[config.mk]
export PLATFORM = asap7
export DESIGN_NAME = mem_arbiter
export DESIGN_NICKNAME = d
export VERILOG_FILES = /design/src/rtl/rv32i_types.sv /design/src/rtl/arb_cmd_reg.sv /design/src/rtl/mem_arbiter.sv
export SDC_FILE = /design/constraint.sdc
export NUM_CORES = 1
export LEC_CHECK = 0
export BUFFER_PORTS_ARGS = -buffer_cell BUFx2_ASAP7_75t_R
export CAP_MARGIN = 15
export CELL_PAD_IN_SITES_DETAIL_PLACEMENT = 0
export CELL_PAD_IN_SITES_GLOBAL_PLACEMENT = 1
export CORE_ASPECT_RATIO = 0.8
export CORE_MARGIN = 1.2
export CORE_UTILIZATION = 36
export CORNER = WC
export DETAILED_ROUTE_END_ITERATION = 10
export GPL_TIMING_DRIVEN = 0
export PLACE_DENSITY_LB_ADDON = 0.1
export REMOVE_ABC_BUFFERS = 1
export SKIP_CTS_REPAIR_TIMING = 1
export SLEW_MARGIN = 30
export SYNTH_ARGS = -nofsm -noshare
export SYNTH_HDL_FRONTEND = slang
export SYNTH_SLANG_ARGS = --single-unit
[constraint.sdc]
# times in ps, capacitances in fF
create_clock -name clk -period 635 [get_ports clk]
set_input_delay 31.75 -clock clk [delete_from_list [all_inputs] [get_ports clk]]
set_output_delay 31.75 -clock clk [all_outputs]
set_load 0.5 [all_outputs]
[src/rtl/rv32i_types.sv]
// Shared types for the memory arbiter: FSM state encoding and the latched
// downstream command.
package rv32i_types;

  typedef enum logic [1:0] {
    IDLE    = 2'd0,
    SERVE_I = 2'd1,
    SERVE_D = 2'd2
  } arb_state_t;

  typedef struct packed {
    logic        rd;
    logic        wr;
    logic [3:0]  be;
    logic [31:0] addr;
    logic [31:0] wdata;
  } arb_cmd_t;

  localparam int         CMD_W    = $bits(arb_cmd_t);
  localparam logic [3:0] BE_ALL   = 4'hF;
  localparam arb_cmd_t   CMD_NONE = '0;

endpackage

[src/rtl/arb_cmd_reg.sv]
// Load-enabled command latch. Its contents drive the downstream port directly,
// so an all-zero command means "no strobe".
module arb_cmd_reg
  import rv32i_types::*;
(
  input  logic             clk,
  input  logic             rst,
  input  logic             load,
  input  logic [CMD_W-1:0] cmd_in,
  output logic [CMD_W-1:0] cmd_q
);

  logic [CMD_W-1:0] cmd_d;

  always_comb cmd_d = load ? cmd_in : cmd_q;

  // NOTE: sequential state uses non-blocking assignments so every flop samples
  // the pre-edge value of its inputs, independent of block ordering.
  always_ff @(posedge clk or posedge rst) begin
    if (rst) cmd_q <= '0;
    else     cmd_q <= cmd_d;
  end

endmodule

[src/rtl/mem_arbiter.sv]
// Two-requester arbiter for the single memory port: instruction fetch (read
// only) and data (read/write), with a bounded starvation guard.
module mem_arbiter
  import rv32i_types::*;
#(
  parameter int DATA_PRIORITY = 1,
  parameter int MAX_CONSEC    = 4
) (
  input  logic        clk,
  input  logic        rst,
  input  logic        i_read,
  input  logic [31:0] i_address,
  output logic        i_resp,
  output logic [31:0] i_rdata,
  input  logic        d_read,
  input  logic        d_write,
  input  logic [3:0]  d_byte_enable,
  input  logic [31:0] d_address,
  input  logic [31:0] d_wdata,
  output logic        d_resp,
  output logic [31:0] d_rdata,
  output logic        mem_read,
  output logic        mem_write,
  output logic [3:0]  mem_byte_enable,
  output logic [31:0] mem_address,
  output logic [31:0] mem_wdata,
  input  logic        mem_resp,
  input  logic [31:0] mem_rdata
);

  localparam logic [3:0] MAX_C = 4'(MAX_CONSEC);
  localparam logic       PRI_D = (DATA_PRIORITY != 0);

  arb_state_t       state_q, state_d;
  logic [3:0]       consec_q, consec_d;
  arb_cmd_t         cmd_i, cmd_dside, cmd_next, cmd_q;
  logic [CMD_W-1:0] cmd_raw_q;
  logic             cmd_load;
  logic             i_req, d_req, starve, grant_i, grant_d;

  always_comb begin
    i_req   = i_read;
    d_req   = d_read | d_write;
    starve  = (consec_q == MAX_C);
    // The non-priority side wins a tie only once the guard has saturated.
    grant_d = d_req && (!i_req || (PRI_D ? !starve : starve));
    grant_i = i_req && !grant_d;
  end

  // A simultaneous d_read/d_write is treated as a write.
  always_comb begin
    cmd_i     = '{rd: 1'b1, wr: 1'b0, be: BE_ALL, addr: i_address, wdata: '0};
    cmd_dside = '{rd: ~d_write, wr: d_write, be: (d_write ? d_byte_enable : BE_ALL),
                  addr: d_address, wdata: d_wdata};
  end

  // NOTE: every signal written here gets a default first, so no path through
  // the case leaves one unassigned and no latch is inferred.
  always_comb begin
    state_d  = state_q;
    consec_d = consec_q;
    cmd_load = 1'b0;
    cmd_next = CMD_NONE;
    unique case (state_q)
      IDLE: begin
        if (grant_i || grant_d) begin
          cmd_load = 1'b1;
          cmd_next = grant_d ? cmd_dside : cmd_i;
          state_d  = grant_d ? SERVE_D : SERVE_I;
          if (grant_d != PRI_D)                     consec_d = '0;
          else if (i_req && d_req && consec_q != MAX_C) consec_d = consec_q + 4'd1;
        end
      end
      SERVE_I, SERVE_D: begin
        // Loading the empty command drops the strobes in the following cycle.
        if (mem_resp) begin
          state_d  = IDLE;
          cmd_load = 1'b1;
        end
      end
      default: state_d = IDLE;
    endcase
  end

  always_ff @(posedge clk or posedge rst) begin
    if (rst) begin
      state_q  <= IDLE;
      consec_q <= '0;
    end else begin
      state_q  <= state_d;
      consec_q <= consec_d;
    end
  end

  arb_cmd_reg u_cmd_reg (
    .clk    (clk),
    .rst    (rst),
    .load   (cmd_load),
    .cmd_in (cmd_next),
    .cmd_q  (cmd_raw_q)
  );

  assign cmd_q           = arb_cmd_t'(cmd_raw_q);
  assign mem_read        = cmd_q.rd;
  assign mem_write       = cmd_q.wr;
  assign mem_byte_enable = cmd_q.be;
  assign mem_address     = cmd_q.addr;
  assign mem_wdata       = cmd_q.wdata;

  assign i_resp  = (state_q == SERVE_I) && mem_resp;
  assign d_resp  = (state_q == SERVE_D) && mem_resp;
  assign i_rdata = mem_rdata;
  assign d_rdata = mem_rdata;

endmodule

[asap7_excerpts/config.mk]
# Excerpt of asap7/config.mk
# The design's config.mk overrides what is set with ?=.
export DONT_USE_CELLS          = *x1p*_ASAP7* *xp*_ASAP7*
export DONT_USE_CELLS          += SDF* ICG*
export PLACE_DENSITY ?= 0.60
export MIN_ROUTING_LAYER       ?= M2
export MIN_CLK_ROUTING_LAYER   ?= M4
export MAX_ROUTING_LAYER       ?= M7
[asap7_excerpts/tech.lef]
# Excerpt of asap7/lef/asap7_tech_1x_201209.lef
LAYER M1
  TYPE ROUTING ;
  DIRECTION VERTICAL ;
  PITCH 0.036 ;
  WIDTH 0.018 ;
END M1
LAYER M2
  TYPE ROUTING ;
  DIRECTION HORIZONTAL ;
  WIDTH 0.018 ;
  PITCH 0.045 0.036 ;
END M2
LAYER M3
  TYPE ROUTING ;
  DIRECTION VERTICAL ;
  PITCH 0.036 ;
  WIDTH 0.018 ;
END M3
LAYER M4
  TYPE ROUTING ;
  DIRECTION HORIZONTAL ;
  PITCH 0.048 ;
  WIDTH 0.024 ;
END M4
LAYER M5
  TYPE ROUTING ;
  DIRECTION VERTICAL ;
  PITCH 0.048 ;
  WIDTH 0.024 ;
END M5
LAYER M6
  TYPE ROUTING ;
  DIRECTION HORIZONTAL ;
  PITCH 0.064 ;
  WIDTH 0.032 ;
END M6
LAYER M7
  TYPE ROUTING ;
  DIRECTION VERTICAL ;
  PITCH 0.064 ;
  WIDTH 0.032 ;
  TYPE ROUTING ;
  DIRECTION VERTICAL ;
END M7
# Excerpt of asap7/lef/asap7sc7p5t_28_R_1x_220121a.lef
SITE asap7sc7p5t
  CLASS CORE ;
  SIZE 0.054 BY 0.270 ;
END asap7sc7p5t
[asap7_excerpts/setRC.tcl]
# Excerpt of asap7/setRC.tcl
# Resistance in kohm and capacitance in fF, per um of wire. Final timing uses extracted values instead.
set_layer_rc -layer M2 -resistance 4.62311E-02 -capacitance 1.84542E-01
set_layer_rc -layer M3 -resistance 3.63251E-02 -capacitance 1.53955E-01
set_layer_rc -layer M4 -resistance 2.03083E-02 -capacitance 1.89434E-01
set_layer_rc -layer M5 -resistance 1.93005E-02 -capacitance 1.71593E-01
set_layer_rc -layer M6 -resistance 1.18619E-02 -capacitance 1.76146E-01
set_layer_rc -layer M7 -resistance 1.25311E-02 -capacitance 1.47030E-01
set_wire_rc -signal -resistance 3.23151E-02 -capacitance 1.73323E-01
set_wire_rc -clock -resistance 5.13971E-02 -capacitance 1.44549E-01
[asap7_excerpts/cells.lib]
/* An excerpt, not the whole library; the values are those that the flow read. It holds, for a
   selection of cell families, the type with the most total area after synthesis (run 1). It also
   covers part of the worst setup path after layout (run 1). Delay tables are given for some arcs of
   that path, cut to the rows and columns near its slews and loads. Where several tables fit an
   arc's edges, the slowest sets its delay; tables that set no delay on this path are left out.
   Further tables are examples, with their first few index points only. All files have the units and
   conditions of the first. Other cells, attributes and tables are omitted. */
/* asap7/lib/NLDM/asap7sc7p5t_AO_RVT_SS_nldm_211120.lib.gz */
library (asap7sc7p5t_AO_RVT_SS_nldm_211120) {
  delay_model : table_lookup;
  capacitive_load_unit (1,ff);
  leakage_power_unit : "1pW";
  time_unit : "1ps";
  voltage_unit : "1V";
  input_threshold_pct_fall : 50;
  input_threshold_pct_rise : 50;
  nom_temperature : 100;
  nom_voltage : 0.63;
  output_threshold_pct_fall : 50;
  output_threshold_pct_rise : 50;
  slew_lower_threshold_pct_fall : 10;
  slew_lower_threshold_pct_rise : 10;
  slew_upper_threshold_pct_fall : 90;
  slew_upper_threshold_pct_rise : 90;
  operating_conditions (PVT_0P63V_100C) {
    process : 1;
    temperature : 100;
    voltage : 0.63;
  }
  lu_table_template (delay_template_7x7_x1) {
    variable_1 : input_net_transition;
    variable_2 : total_output_net_capacitance;
  }
  cell (AO221x1_ASAP7_75t_R) {
    area : 0.1458;
    pin (Y) {
      direction : output;
      function : "(A1 * A2) + (B1 * B2) + (C)";
      timing () {
        related_pin : "C";
        timing_sense : positive_unate;
        timing_type : combinational;
        when : "(A1 * !A2 * !B1 * !B2)";
        cell_rise (delay_template_7x7_x1) {
          index_1 ("5, 10, 20");
          index_2 ("0.72, 1.44, 2.88");
          values ( \
            "25.1468, 30.2978, 39.8613", \
            "27.0407, 32.1572, 41.822", \
            "30.7377, 35.8764, 45.4425" \
          );
        }
      }
    }
    pin (A1) {
      direction : input;
      capacitance : 0.437155;
    }
    pin (A2) {
      direction : input;
      capacitance : 0.404668;
    }
    pin (B1) {
      direction : input;
      capacitance : 0.483656;
    }
    pin (B2) {
      direction : input;
      capacitance : 0.451061;
    }
    pin (C) {
      direction : input;
      capacitance : 0.447895;
    }
  }
  cell (AO32x1_ASAP7_75t_R) {
    area : 0.11664;
    leakage_power () {
      value : 1602.66;
    }
    pin (Y) {
      direction : output;
      function : "(A1 * A2 * A3) + (B1 * B2)";
    }
    pin (A1) {
      direction : input;
      capacitance : 0.466978;
    }
    pin (A2) {
      direction : input;
      capacitance : 0.382854;
    }
    pin (A3) {
      direction : input;
      capacitance : 0.431154;
    }
    pin (B1) {
      direction : input;
      capacitance : 0.415392;
    }
    pin (B2) {
      direction : input;
      capacitance : 0.373094;
    }
  }
}
/* asap7/lib/NLDM/asap7sc7p5t_INVBUF_RVT_SS_nldm_220122.lib.gz */
library (asap7sc7p5t_INVBUF_RVT_SS_nldm_211120) {
  lu_table_template (delay_template_7x7_x1) {
    variable_1 : input_net_transition;
    variable_2 : total_output_net_capacitance;
  }
  cell (BUFx2_ASAP7_75t_R) {
    area : 0.0729;
    leakage_power () {
      value : 1885.9;
    }
    pin (Y) {
      direction : output;
      function : "A";
      timing () {
        related_pin : "A";
        timing_sense : positive_unate;
        timing_type : combinational;
        cell_rise (delay_template_7x7_x1) {
          index_1 ("10, 20");
          index_2 ("1.44, 2.88");
          values ( \
            "26.3042, 31.6256", \
            "29.897, 35.1704" \
          );
        }
      }
    }
    pin (A) {
      direction : input;
      capacitance : 0.5065;
    }
  }
  cell (BUFx6f_ASAP7_75t_R) {
    area : 0.1458;
    pin (Y) {
      direction : output;
      function : "A";
      timing () {
        related_pin : "A";
        timing_sense : positive_unate;
        timing_type : combinational;
        cell_rise (delay_template_7x7_x1) {
          index_1 ("40, 80");
          index_2 ("2.88, 5.76, 11.52, 23.04");
          values ( \
            "32.6793, 36.4116, 43.1712, 55.8653", \
            "41.9632, 45.89, 52.7456, 65.4894" \
          );
        }
      }
    }
    pin (A) {
      direction : input;
      capacitance : 1.11924;
    }
  }
}
/* asap7/lib/NLDM/asap7sc7p5t_SEQ_RVT_SS_nldm_220123.lib */
library (asap7sc7p5t_SEQ_RVT_SS_nldm_220123) {
  lu_table_template (delay_template_7x7) {
    variable_1 : input_net_transition;
    variable_2 : total_output_net_capacitance;
  }
  power_lut_template (passive_power_template_7x1) {
    variable_1 : input_transition_time;
  }
  cell (DFFASRHQNx1_ASAP7_75t_R) {
    area : 0.37908;
    leakage_power () {
      value : 4004.39;
    }
    pin (QN) {
      direction : output;
      function : "IQN";
      timing () {
        related_pin : "CLK";
        timing_sense : non_unate;
        timing_type : rising_edge;
        cell_rise (delay_template_7x7) {
          index_1 ("20, 40");
          index_2 ("2.88, 5.76, 11.52");
          values ( \
            "102.605, 124.919, 163.711", \
            "109.524, 131.846, 170.7" \
          );
        }
      }
    }
    pin (CLK) {
      direction : input;
      capacitance : 0.433982;
      internal_power () {
        when : "(!D * !RESETN * !SETN * !QN)";
        rise_power (passive_power_template_7x1) {
          index_1 ("5, 10, 20");
          values ( \
            "0.212268, 0.210696, 0.208206" \
          );
        }
      }
    }
    pin (D) {
      direction : input;
      capacitance : 0.527811;
    }
    pin (RESETN) {
      direction : input;
      capacitance : 0.704025;
    }
    pin (SETN) {
      direction : input;
      capacitance : 1.02641;
    }
    ff (IQN,IQNN) {
      clear : "!SETN";
      clocked_on : "CLK";
      next_state : "!D";
      preset : "!RESETN";
    }
  }
}
/* asap7/lib/NLDM/asap7sc7p5t_SIMPLE_RVT_SS_nldm_211120.lib.gz */
library (asap7sc7p5t_SIMPLE_RVT_SS_nldm_211120) {
  lu_table_template (delay_template_7x7_x1) {
    variable_1 : input_net_transition;
    variable_2 : total_output_net_capacitance;
  }
  cell (AND2x2_ASAP7_75t_R) {
    area : 0.08748;
    pin (Y) {
      direction : output;
      function : "(A * B)";
      timing () {
        related_pin : "A";
        timing_sense : positive_unate;
        timing_type : combinational;
        cell_rise (delay_template_7x7_x1) {
          index_1 ("20, 40, 80");
          index_2 ("5.76, 11.52");
          values ( \
            "48.0519, 66.9258", \
            "52.8431, 71.8235", \
            "60.8046, 79.8156" \
          );
        }
      }
      timing () {
        related_pin : "B";
        timing_sense : positive_unate;
        timing_type : combinational;
        cell_rise (delay_template_7x7_x1) {
          index_1 ("20, 40");
          index_2 ("2.88, 5.76, 11.52");
          values ( \
            "38.5289, 48.544, 67.4141", \
            "44.7979, 54.791, 73.6516" \
          );
        }
      }
    }
    pin (A) {
      direction : input;
      capacitance : 0.447496;
    }
    pin (B) {
      direction : input;
      capacitance : 0.490388;
    }
  }
  cell (AND3x1_ASAP7_75t_R) {
    area : 0.08748;
    leakage_power () {
      value : 1507.8;
    }
    pin (Y) {
      direction : output;
      function : "(A * B * C)";
      timing () {
        related_pin : "C";
        timing_sense : positive_unate;
        timing_type : combinational;
        cell_rise (delay_template_7x7_x1) {
          index_1 ("20, 40");
          index_2 ("0.72, 1.44");
          values ( \
            "37.4584, 43.3285", \
            "41.2338, 47.1267" \
          );
        }
      }
    }
    pin (A) {
      direction : input;
      capacitance : 0.548668;
    }
    pin (B) {
      direction : input;
      capacitance : 0.511133;
    }
    pin (C) {
      direction : input;
      capacitance : 0.510343;
    }
  }
}
The excerpt's cells in the synthesized netlist (run 1)
Cells by type
  DFFASRHQNx1: count 76, area of all instances 28.810 um^2
  BUFx2: count 120, area of all instances 8.748 um^2
  AND3x1: count 70, area of all instances 6.124 um^2
  AO32x1: count 34, area of all instances 3.966 um^2
  AO221x1: count 26, area of all instances 3.791 um^2
  BUFx6f: count 2, area of all instances 0.292 um^2
  AND2x2: count 2, area of all instances 0.175 um^2
  types not in the excerpt (18): count 128, area of all instances 8.865 um^2
  all cells: count 458, area of all instances 60.769 um^2

Slew, load and delay along the final worst setup path (run 1)
Loads are pin plus wire capacitance. Wire resistance can move a delay away from a plain table lookup.
Start of the path
  path type: register to register
  launch clock arrival: 92.6 ps
Arcs
  DFFASRHQNx1: pins CLK -> QN, transitions rise -> rise, input wire delay 0.0 ps, slew at the input 38.0 ps, fanout 6, output load 3.81 fF, arc delay 115.8 ps, arrival at the output 208.4 ps
  AND2x2: pins A -> Y, transitions rise -> rise, input wire delay 0.5 ps, slew at the input 76.7 ps, fanout 6, output load 6.28 fF, arc delay 61.5 ps, arrival at the output 270.4 ps
  BUFx10: pins A -> Y, transitions rise -> rise, input wire delay 0.6 ps, slew at the input 54.1 ps, fanout 17, output load 12.87 fF, arc delay 49.0 ps, arrival at the output 320.0 ps
  AND2x2: pins B -> Y, transitions rise -> rise, input wire delay 0.9 ps, slew at the input 30.9 ps, fanout 8, output load 6.99 fF, arc delay 55.1 ps, arrival at the output 376.0 ps
  BUFx6f: pins A -> Y, transitions rise -> rise, input wire delay 0.4 ps, slew at the input 59.5 ps, fanout 13, output load 9.99 fF, arc delay 45.4 ps, arrival at the output 421.9 ps
  BUFx10: pins A -> Y, transitions rise -> rise, input wire delay 0.7 ps, slew at the input 32.4 ps, fanout 18, output load 12.75 fF, arc delay 42.1 ps, arrival at the output 464.7 ps
  AND3x1: pins C -> Y, transitions rise -> rise, input wire delay 3.0 ps, slew at the input 30.8 ps, fanout 1, output load 0.59 fF, arc delay 38.4 ps, arrival at the output 506.0 ps
  AO221x1: pins C -> Y, transitions rise -> rise, input wire delay 0.0 ps, slew at the input 18.2 ps, fanout 1, output load 0.63 fF, arc delay 29.4 ps, arrival at the output 535.5 ps
  BUFx2: pins A -> Y, transitions rise -> rise, input wire delay 0.1 ps, slew at the input 19.8 ps, fanout 1, output load 0.80 fF, arc delay 27.5 ps, arrival at the output 563.0 ps
At the end point
  arrival: 563.1 ps
  required time: 697.2 ps
  setup slack: 134.1 ps

==> impl_metrics.ini, run 1 <==
[floorplan]
initial_core_util = 0.370
num_io_pins = 274
floorplan.die.height_um = 14.0
overall_die_width_um = 16.9
row_count = 42
dieArea_um2 = 237
design.core.area_um2 = 164

[yosys]
synth_sequential_area_ratio = 0.474
yosysTopAreaCellShare = 0.474
post_synth_num_cell_types = 25
ys_warn_count = 1
netlist_area_um2 = 60.8
postSynthRegisterBits = 76
synth_top_cell_by_area = DFFASRHQNx1_ASAP7_75t_R
synth.avg_cell_area_um2 = 0.133
netlist_instances = 458
synth_top_cells_by_area = DFFASRHQNx1_ASAP7_75t_R (47%), BUFx2_ASAP7_75t_R (14%), AND3x1_ASAP7_75t_R (10%)

[power]
power.share.clock = 0.135
netSwitchingPower_uw = 169
static-leakage-power_nw = 844
power.density_cell_area_nw_per_um2 = 6080
swShare = 0.326
p_seq_frac = 0.368
intPower_uw = 348
power_uw = 518
vdd_ir_drop_max_mv = 2.01
comb_power_share = 0.498

[critical_path]
worst_ep_arrival_time_ps = 563
timing.critical_path.required_ps = 697
timing.setup.critical_path_class = register to register
critPathLaunchType = register
critical_path.endpoint_type = register
worst-path-max-fanout = 18

[sta]
finalSetupViolCount = 0
max_clock_freq_mhz = 2000
timing_worst_slew_pin_value_ps = 102
clock_skew_ps = 7.14
timing.final.crit_share = 0.789
worst_slew_margin_rel = 0.680
grt_setup_unrepaired = false
min_period_ps = 501
hold_viol = 1
finalHoldWorstSlack_ps = -2.29
slew_violations = 0
setup_slack_ps = 134

[finish]
regArea_um2 = 28.8
diodes = 0
syn_to_final_growth_pct = 40.2
num-nets-final = 891
n_fill_cell = 945
layout-drive-gt1-share = 0.497
final_cell_mix = BUFx2_ASAP7_75t_R (318), INVx1_ASAP7_75t_R (79), DFFASRHQNx1_ASAP7_75t_R (76), TIEHIx1_ASAP7_75t_R (76), AND3x1_ASAP7_75t_R (70)
multiInputGateArea_um2 = 18.5
layout.cells.most_common = BUFx2_ASAP7_75t_R

[drt]
route.antenna.remaining_nets = 0
m3_routed_length_um = 749
post-route-drc-count = 0
drt_first_pass_iters = 4
m4_length_um = 291
num_vias = 5507
drtIter0Drc = 175
vias_per_cell = 6.56
drt-m2-wl_um = 661
routed_wl_mm = 1.95
drt-wirelength-per-cell_um = 2.32

[place]
io_buffer_count = 177
post-place-ws_ps = 135
gp_congestion = 0.522
dp_hpwl_mm = 1.46

[global_routing]
first_global_vias = 4578
first_pass_grt_wire_length_mm = 2.70
grt_remaining_overflow = 0
grt_use_total = 0.0936
maximum_number_of_pins_on_one_net_before_global_route_repair = 38

[clocking]
clk_pin_slew_ps = 38
clkLatencyLatePin_ps = 93
cts_tree = built
cts-htree-levels = 3
clock_tree.root_cell = BUFx4_ASAP7_75t_R
clock_buffer_count_from_cts = 9
clockBufferDepth = 2
clk_sinks = 76

[run_status]
failed_checks = negative hold slack
outcome = finished, violations left

[hold_path]
worst_hold_path_type = primary input to register

[run]
max_cap_violations = 0
[registers in the layout (all words and copies together) (netlist names)]
signal / flops
state_q: 2
u_cmd_reg.cmd_q: 70
consec_q: 4
[worst paths after layout]
path / start / endpoint / slack (ps) / depth (start not counted)
min reg2reg: u_cmd_reg.cmd_q[30] / u_cmd_reg.cmd_q[30] / 99 / 2
min: i_read / consec_q[0] / -2 / 3
max reg2reg: state_q[1] / u_cmd_reg.cmd_q[49] / 134 / 8
max: state_q[1] / u_cmd_reg.cmd_q[49] / 134 / 8
min in group asynchronous: rst / u_cmd_reg.cmd_q[46] / 30 / 5
max in group asynchronous: rst / u_cmd_reg.cmd_q[50] / 481 / 7
[final cells by class]
| cell class | instances | area share |
|---|---|---|
| clock buffers | 11 | 0.0156 |
| clock inverters | 3 | 0.00291 |
| inverters | 80 | 0.0416 |
| multi-input cells | 169 | 0.217 |
| flip-flops and latches | 76 | 0.338 |
| well taps | 84 | 0.0287 |
| tie cells | 76 | 0.0390 |
| repair buffers | 341 | 0.317 |
[routing by layer]
metal	global-route usage	part of all wire	vias to the layer above
M7	0	0	-
M6	0.0483	0.050	6
M1	-	-	1983
M4	0.0725	0.15	191
M2	0.186	0.34	2885
M3	0.146	0.38	377
M5	0.0363	0.076	65
[critical path, stage by stage (launching register included)]
cell	delay [ps]
DFFASRHQNx1_ASAP7_75t_R	116
AND2x2_ASAP7_75t_R	62
BUFx10_ASAP7_75t_R	49
AND2x2_ASAP7_75t_R	55
BUFx6f_ASAP7_75t_R	45
BUFx10_ASAP7_75t_R	42
AND3x1_ASAP7_75t_R	38
AO221x1_ASAP7_75t_R	29
BUFx2_ASAP7_75t_R	27
[cells by family (layout without fill, tap and decap cells)]
family,after synthesis,count (layout),synth area share
AO/OA/AOI/OAI,84,84,0.179
buffers and inverters,212,435,0.221
AND/OR/NAND/NOR,85,85,0.125
flip-flops,76,76,0.474
other,1,76,0.000720
[Yosys cell counts, drive strengths merged]
master and count:
OA211 1, DFFASRHQN 76, AND4 3, AO221 36
AO22 1, AOI21 1, NAND2 3, BUF 132
AO32 34, AO21 6, NOR2 2, TIEHI 1
OA31 1, INV 80, AND3 70, OR2 1
AND2 2, NAND3 1, OAI21 1, OA21 3
OR3 3
[metrics by stage]
stage	instances	instance area (µm²)	setup TNS, ps	util	hold WS [ps]
after global routing	840	85.2	0	0.519	-9.11
final	840	85.2	0	0.519	-2.29
after floorplan	401	54.1	0	-	45.6
after detailed placement	683	73.0	0	0.445	60.7
after global placement	662	69.5	-79.7	0.423	63.5
after CTS	697	74.6	0	0.455	-50.4
[power groups by stage]
stage	Clock [mW]	Sequential, mW	Combinational [mW]
2_1_floorplan	0	0.192	0.122
3_3_place_gp	0	0.194	0.207
3_5_place_dp	0	0.194	0.225
4_1_cts	0.0721	0.190	0.225
5_1_grt	0.0756	0.193	0.274
6_report	0.0698	0.190	0.258
Power figures use the tool's default switching activity.
==> inputs of run 2 (changes only) <==
--- a/config.mk
+++ b/config.mk
@@ -11,7 +11,7 @@
 export CELL_PAD_IN_SITES_GLOBAL_PLACEMENT = 1
 export CORE_ASPECT_RATIO = 0.8
 export CORE_MARGIN = 1.2
-export CORE_UTILIZATION = 36
+export CORE_UTILIZATION = 31
 export CORNER = WC
 export DETAILED_ROUTE_END_ITERATION = 10
 export GPL_TIMING_DRIVEN = 0
==> constraint.sdc (replaced) <==
# times in ps, capacitances in fF
create_clock -name clk -period 405 [get_ports clk]
set_input_delay 20.25 -clock clk [delete_from_list [all_inputs] [get_ports clk]]
set_output_delay 20.25 -clock clk [all_outputs]
set_load 0.5 [all_outputs]
==> run 2 against run 1 <==
Compared with the run above:
- the flow finishes with violations (negative hold slack, negative setup slack)
- via count rose by 2.3%
- largest power group unchanged
- sequential cell count unchanged
- first-iteration DRC count down 21%
- sequential power increased by 55%
- utilization shrank 5.1 points
- final area increased by 4.3%
- clock-buffer cell count up 1
- clock skew shrank 1.2 ps
- clock power up 62%
- cell count up 3.9%
- non-clock buffer count increased by 26
- critical endpoint is now u_cmd_reg.cmd_q[22]
- register-to-register slack worse by 150 ps
==> impl_metrics.ini, run 2 (synthesized netlist as in run 1, its figures left out) <==
[place]
dp_hpwl_mm = 1.46
placed_cells_incl_taps = 689
io_buffer_count = 177
gp_congestion = 0.512
post-place-ws_ps = -185
dpl-instance-area_um2 = 73.2

[finish]
final_cell_mix = BUFx2_ASAP7_75t_R (336), INVx1_ASAP7_75t_R (79), DFFASRHQNx1_ASAP7_75t_R (76), TIEHIx1_ASAP7_75t_R (76), AND3x1_ASAP7_75t_R (69)
stdcell_area_um2 = 88.9
regArea_um2 = 28.8
largest_register = u_cmd_reg.cmd_q
syn_to_final_growth_pct = 46.2
layout.cells.most_common = BUFx2_ASAP7_75t_R
layout.cells.non_filler = 873
biggestRegsByFlops = u_cmd_reg.cmd_q (70), consec_q (4), state_q (2)
largest_register_ff_count = 70
multiInputGateArea_um2 = 18.6
diodes = 0
layout-drive-gt1-share = 0.516
n_fill_cell = 1044
num-nets-final = 917

[critical_path]
slowest_delay_ps = 116
timing.critical_path.required_ps = 469
timing.setup.critical_path_class = register to register
worst_ep_arrival_time_ps = 483
reg2reg_slack_ps = -14
timing.critical_path.slowest_stage_cell = DFFASRHQNx1_ASAP7_75t_R
critical_path.endpoint_type = register
worst-path-max-fanout = 21
cpLargestDelayFamily = buffers and inverters
critPathLaunchType = register
ordered_cell_list_for_the_critical_path = BUFx3, BUFx6f, OA21x2, OA21x2, NOR2x2, BUFx12f, BUFx12f, AO32x1
cp_num_buf_inv = 4

[sta]
timing_worst_slew_pin_value_ps = 109
setup_slack_ps = -14.1
finalSetupViolCount = 40
min_period_ps = 419
finalHoldWorstSlack_ps = -23.6
hold_viol = 26
grt_setup_unrepaired = true
max_clock_freq_mhz = 2390
worst_slew_margin_rel = 0.659
slew_violations = 0
timing.final.crit_share = 1.03
clock_skew_ps = 5.95

[floorplan]
initial_core_util = 0.320
num_io_pins = 274
floorplan.die.height_um = 14.9
dieArea_um2 = 269
overall_die_width_um = 18.1
row_count = 45
design.core.area_um2 = 190

[run]
max_cap_violations = 0

[clocking]
cts-htree-levels = 3
clk_pin_slew_ps = 37
cts_tree = built
clockBufferDepth = 2
clock_buffer_count_from_cts = 9
clock_tree.root_cell = BUFx4_ASAP7_75t_R
clk_sinks = 76
clkLatencyLatePin_ps = 92

[drt]
num_vias = 5634
vias_per_cell = 6.45
drt-wirelength-per-cell_um = 2.34
routed_wl_mm = 2.04
post-route-drc-count = 0
drt_first_pass_iters = 4
drtIter0Drc = 139
route.antenna.remaining_nets = 0

[power]
static-leakage-power_nw = 900
power_uw = 831
vdd_ir_drop_max_mv = 3.08
power.density_cell_area_nw_per_um2 = 9350

[global_routing]
first_global_vias = 4446
grt_remaining_overflow = 0
grt_use_total = 0.0823
maximum_number_of_pins_on_one_net_before_global_route_repair = 38
first_pass_grt_wire_length_mm = 2.70

[run_status]
outcome = finished, violations left
failed_checks = negative hold slack, negative setup slack

[hold_path]
worst_hold_path_type = primary input to register
==> run 2: cell types whose count changed in the layout (fill, tap and decap cells not counted), sizes merged <==
cell and delta:
BUF +27
==> run 2: layer usage <==
metal | routed length [µm] | vias up | track usage
M3 | 780 | 420 | 0.118
M4 | 281 | 167 | 0.0574
M6 | 111 | 20 | 0.0478
M2 | 727 | 2920 | 0.177
M5 | 138 | 71 | 0.0353
M1 | - | 2036 | -
M7 | 1 | - | 0
==> run 2: final cells by class <==
cell class,count,share of cell area
Sequential cell,76,0.324
Tie cell,76,0.0374
Inverter,80,0.0399
Timing Repair Buffer,367,0.341
Clock inverter,3,0.00263
Tap cell,90,0.0295
Multi-Input combinational cell,169,0.210
Clock buffer,12,0.0158
==> run 2: tightest hold or removal path: cells and delay by family <==
family                 cells  cell delay [ps]
AOI/OAI and AO/OA          1               31
buffers and inverters      1               23
and+or+nand+nor            1               21
==> run 2: where the power goes <==
group,switching (mW),internal [mW],leakage [nW],total [mW]
sequential,0.0249,0.270,166,0.295
combinational,0.186,0.237,706,0.423
clock,0.0610,0.0519,27.8,0.113
total,0.272,0.559,900,0.831
==> run 2: path summary, 6_finish.rpt <==
path | startpoint | to | cells past startpoint
hold / removal | i_address[0] | u_cmd_reg.cmd_q[32] | 3
max in group asynchronous | rst | consec_q[0] | 6
min in group asynchronous | rst | u_cmd_reg.cmd_q[26] | 5
setup / recovery | state_q[1] | u_cmd_reg.cmd_q[22] | 8
hold reg to reg | u_cmd_reg.cmd_q[24] | u_cmd_reg.cmd_q[24] | 2
setup reg to reg | state_q[1] | u_cmd_reg.cmd_q[22] | 8
==> run 2: through the flow <==
| stage | setup TNS, ps | util |
|---|---|---|
| after floorplan | -4561 | - |
| after global placement | -24691 | 0.367 |
| after detailed placement | -6790 | 0.386 |
| after CTS | -7019 | 0.394 |
| after global routing | -729 | 0.469 |
| final | -332 | 0.469 |
==> inputs of run 3 (changes only) <==
--- a/config.mk
+++ b/config.mk
@@ -13,6 +13,7 @@
 export CORE_MARGIN = 1.2
 export CORE_UTILIZATION = 31
 export CORNER = WC
+export CTS_BUF_LIST = BUFx8_ASAP7_75t_R
 export DETAILED_ROUTE_END_ITERATION = 10
 export GPL_TIMING_DRIVEN = 0
 export PLACE_DENSITY_LB_ADDON = 0.1
==> run 3 against run 2 <==
Compared with the run above:
- the run ends with negative setup slack unresolved
- power rose by 1.8%
- combinational power barely moved
- clock-buffer cell count fell by 3
- via count fell by 2.7%
- global-route usage barely moved
- critical path type unchanged
==> impl_metrics.ini, run 3 (synthesized netlist as in run 1, its figures left out) <==
[clocking]
cts_tree = built
clk_sinks = 76
clock_tree.root_cell = BUFx8_ASAP7_75t_R
clk_pin_slew_ps = 25
clock_buffer_count_from_cts = 9
clkLatencyLatePin_ps = 76
clockBufferDepth = 2
cts-htree-levels = 3

[power]
static-leakage-power_nw = 877
power_uw = 847
power.density_cell_area_nw_per_um2 = 9760
vdd_ir_drop_max_mv = 3.30

[critical_path]
worst-path-max-fanout = 8
ordered_cell_list_for_the_critical_path = AND2x4, BUFx12f, BUFx12f, BUFx12f, AND2x4, BUFx4, AND3x1, AO221x1
timing.setup.critical_path_class = register to register
critical_path.endpoint_type = register
worst_ep_arrival_time_ps = 480
cp_num_buf_inv = 4
timing.critical_path.required_ps = 472
slowest_delay_ps = 112
critPathLaunchType = register
timing.critical_path.slowest_stage_cell = DFFASRHQNx1_ASAP7_75t_R
critical-path-top-cell-by-count = BUFx12f_ASAP7_75t_R
cpLargestDelayFamily = buffers and inverters

[hold_path]
worst_hold_path_type = primary input to register

[run]
max_cap_violations = 0

[floorplan]
initial_core_util = 0.320
design.core.area_um2 = 190
num_io_pins = 274
floorplan.die.height_um = 14.9
row_count = 45
overall_die_width_um = 18.1
dieArea_um2 = 269

[run_status]
failed_checks = negative setup slack
outcome = finished, violations left

[sta]
finalSetupViolCount = 42
worst_slew_margin_rel = 0.747
timing.final.crit_share = 1.02
timing_worst_slew_pin_value_ps = 81.0
max_clock_freq_mhz = 2420
min_period_ps = 413
clock_skew_ps = 4.00
slew_violations = 0
hold_viol = 0
setup_slack_ps = -8.24
grt_setup_unrepaired = true
tns_ps = -143

[global_routing]
grt_use_total = 0.0824
first_global_vias = 4461
first_pass_grt_wire_length_mm = 2.71
grt_remaining_overflow = 0
maximum_number_of_pins_on_one_net_before_global_route_repair = 38

[finish]
num-nets-final = 880
largest_register_ff_count = 70
largest_register = u_cmd_reg.cmd_q
layout-drive-gt1-share = 0.491
layout.cells.most_common = BUFx2_ASAP7_75t_R
final_util = 0.457
final_cell_mix = BUFx2_ASAP7_75t_R (296), INVx1_ASAP7_75t_R (80), DFFASRHQNx1_ASAP7_75t_R (76), TIEHIx1_ASAP7_75t_R (76), AND3x1_ASAP7_75t_R (69)
biggestRegsByFlops = u_cmd_reg.cmd_q (70), consec_q (4), state_q (2)
diodes = 0
syn_to_final_growth_pct = 42.7
stdcell_area_um2 = 86.7

[drt]
drt_first_pass_iters = 4
num_vias = 5482
vias_per_cell = 6.56
drtIter0Drc = 173
route.antenna.remaining_nets = 0
drt-wirelength-per-cell_um = 2.43
post-route-drc-count = 0
routed_wl_mm = 2.03

[place]
dp_hpwl_mm = 1.46
gp_congestion = 0.512
io_buffer_count = 177
post-place-ws_ps = -185
dpl-instance-area_um2 = 73.2
[run 3: cell count changes in the layout (fill, tap and decap cells not counted), sizes merged]
cell | previous run | this run
BUF | 379 | 339
INV | 83 | 86
[run 3: where the power goes]
group	switching, mW	leakage [nW]	internal, mW
combinational	0.185	676	0.238
sequential	0.0251	166	0.271
clock	0.0633	35.0	0.0629
total	0.274	877	0.572
[run 3: path summary, 6_finish.rpt]
check,start,to,slack (ps),depth (start not counted)
setup / recovery,state_q[1],u_cmd_reg.cmd_q[56],-8,8
max in group asynchronous,rst,consec_q[0],266,6
hold reg to reg,u_cmd_reg.cmd_q[24],u_cmd_reg.cmd_q[24],99,2
setup reg to reg,state_q[1],u_cmd_reg.cmd_q[56],-8,8
hold / removal,d_wdata[25],u_cmd_reg.cmd_q[25],3,3
min in group asynchronous,rst,u_cmd_reg.cmd_q[7],13,4
[run 3: through the flow]
step / cells / hold WS [ps]
global placement: 668 / 40.5
detailed placement: 689 / 40.5
floorplan: 401 / 34.1
finish: 836 / 3.02
global route: 836 / 0.0835
CTS: 704 / -41.5
[run 3: metal layers]
metal / wire length (µm) / track usage
M3: 771 / 0.118
M5: 134 / 0.0353
M4: 282 / 0.0570
M7: 1 / 0
M6: 109 / 0.0478
M2: 734 / 0.178
[run 3: layout make-up]
class                           instances  area, µm²
Tie cell                               76       3.32
Clock inverter                          6      0.394
Sequential cell                        76       28.8
Clock buffer                            9       1.57
Tap cell                               90       2.62
Inverter                               80       3.54
Timing Repair Buffer                  330       27.8
Fill cell                            1013        103
Multi-Input combinational cell        169       18.6
[run 3: worst register-to-register path, delay by kind of cell, from the launching register on]
kind | cells | stage delay (ps)
AO/OA/AOI/OAI | 1 | 46
buffers and inverters | 4 | 134
flip-flops | 1 | 112
AND/OR/NAND/NOR | 3 | 112
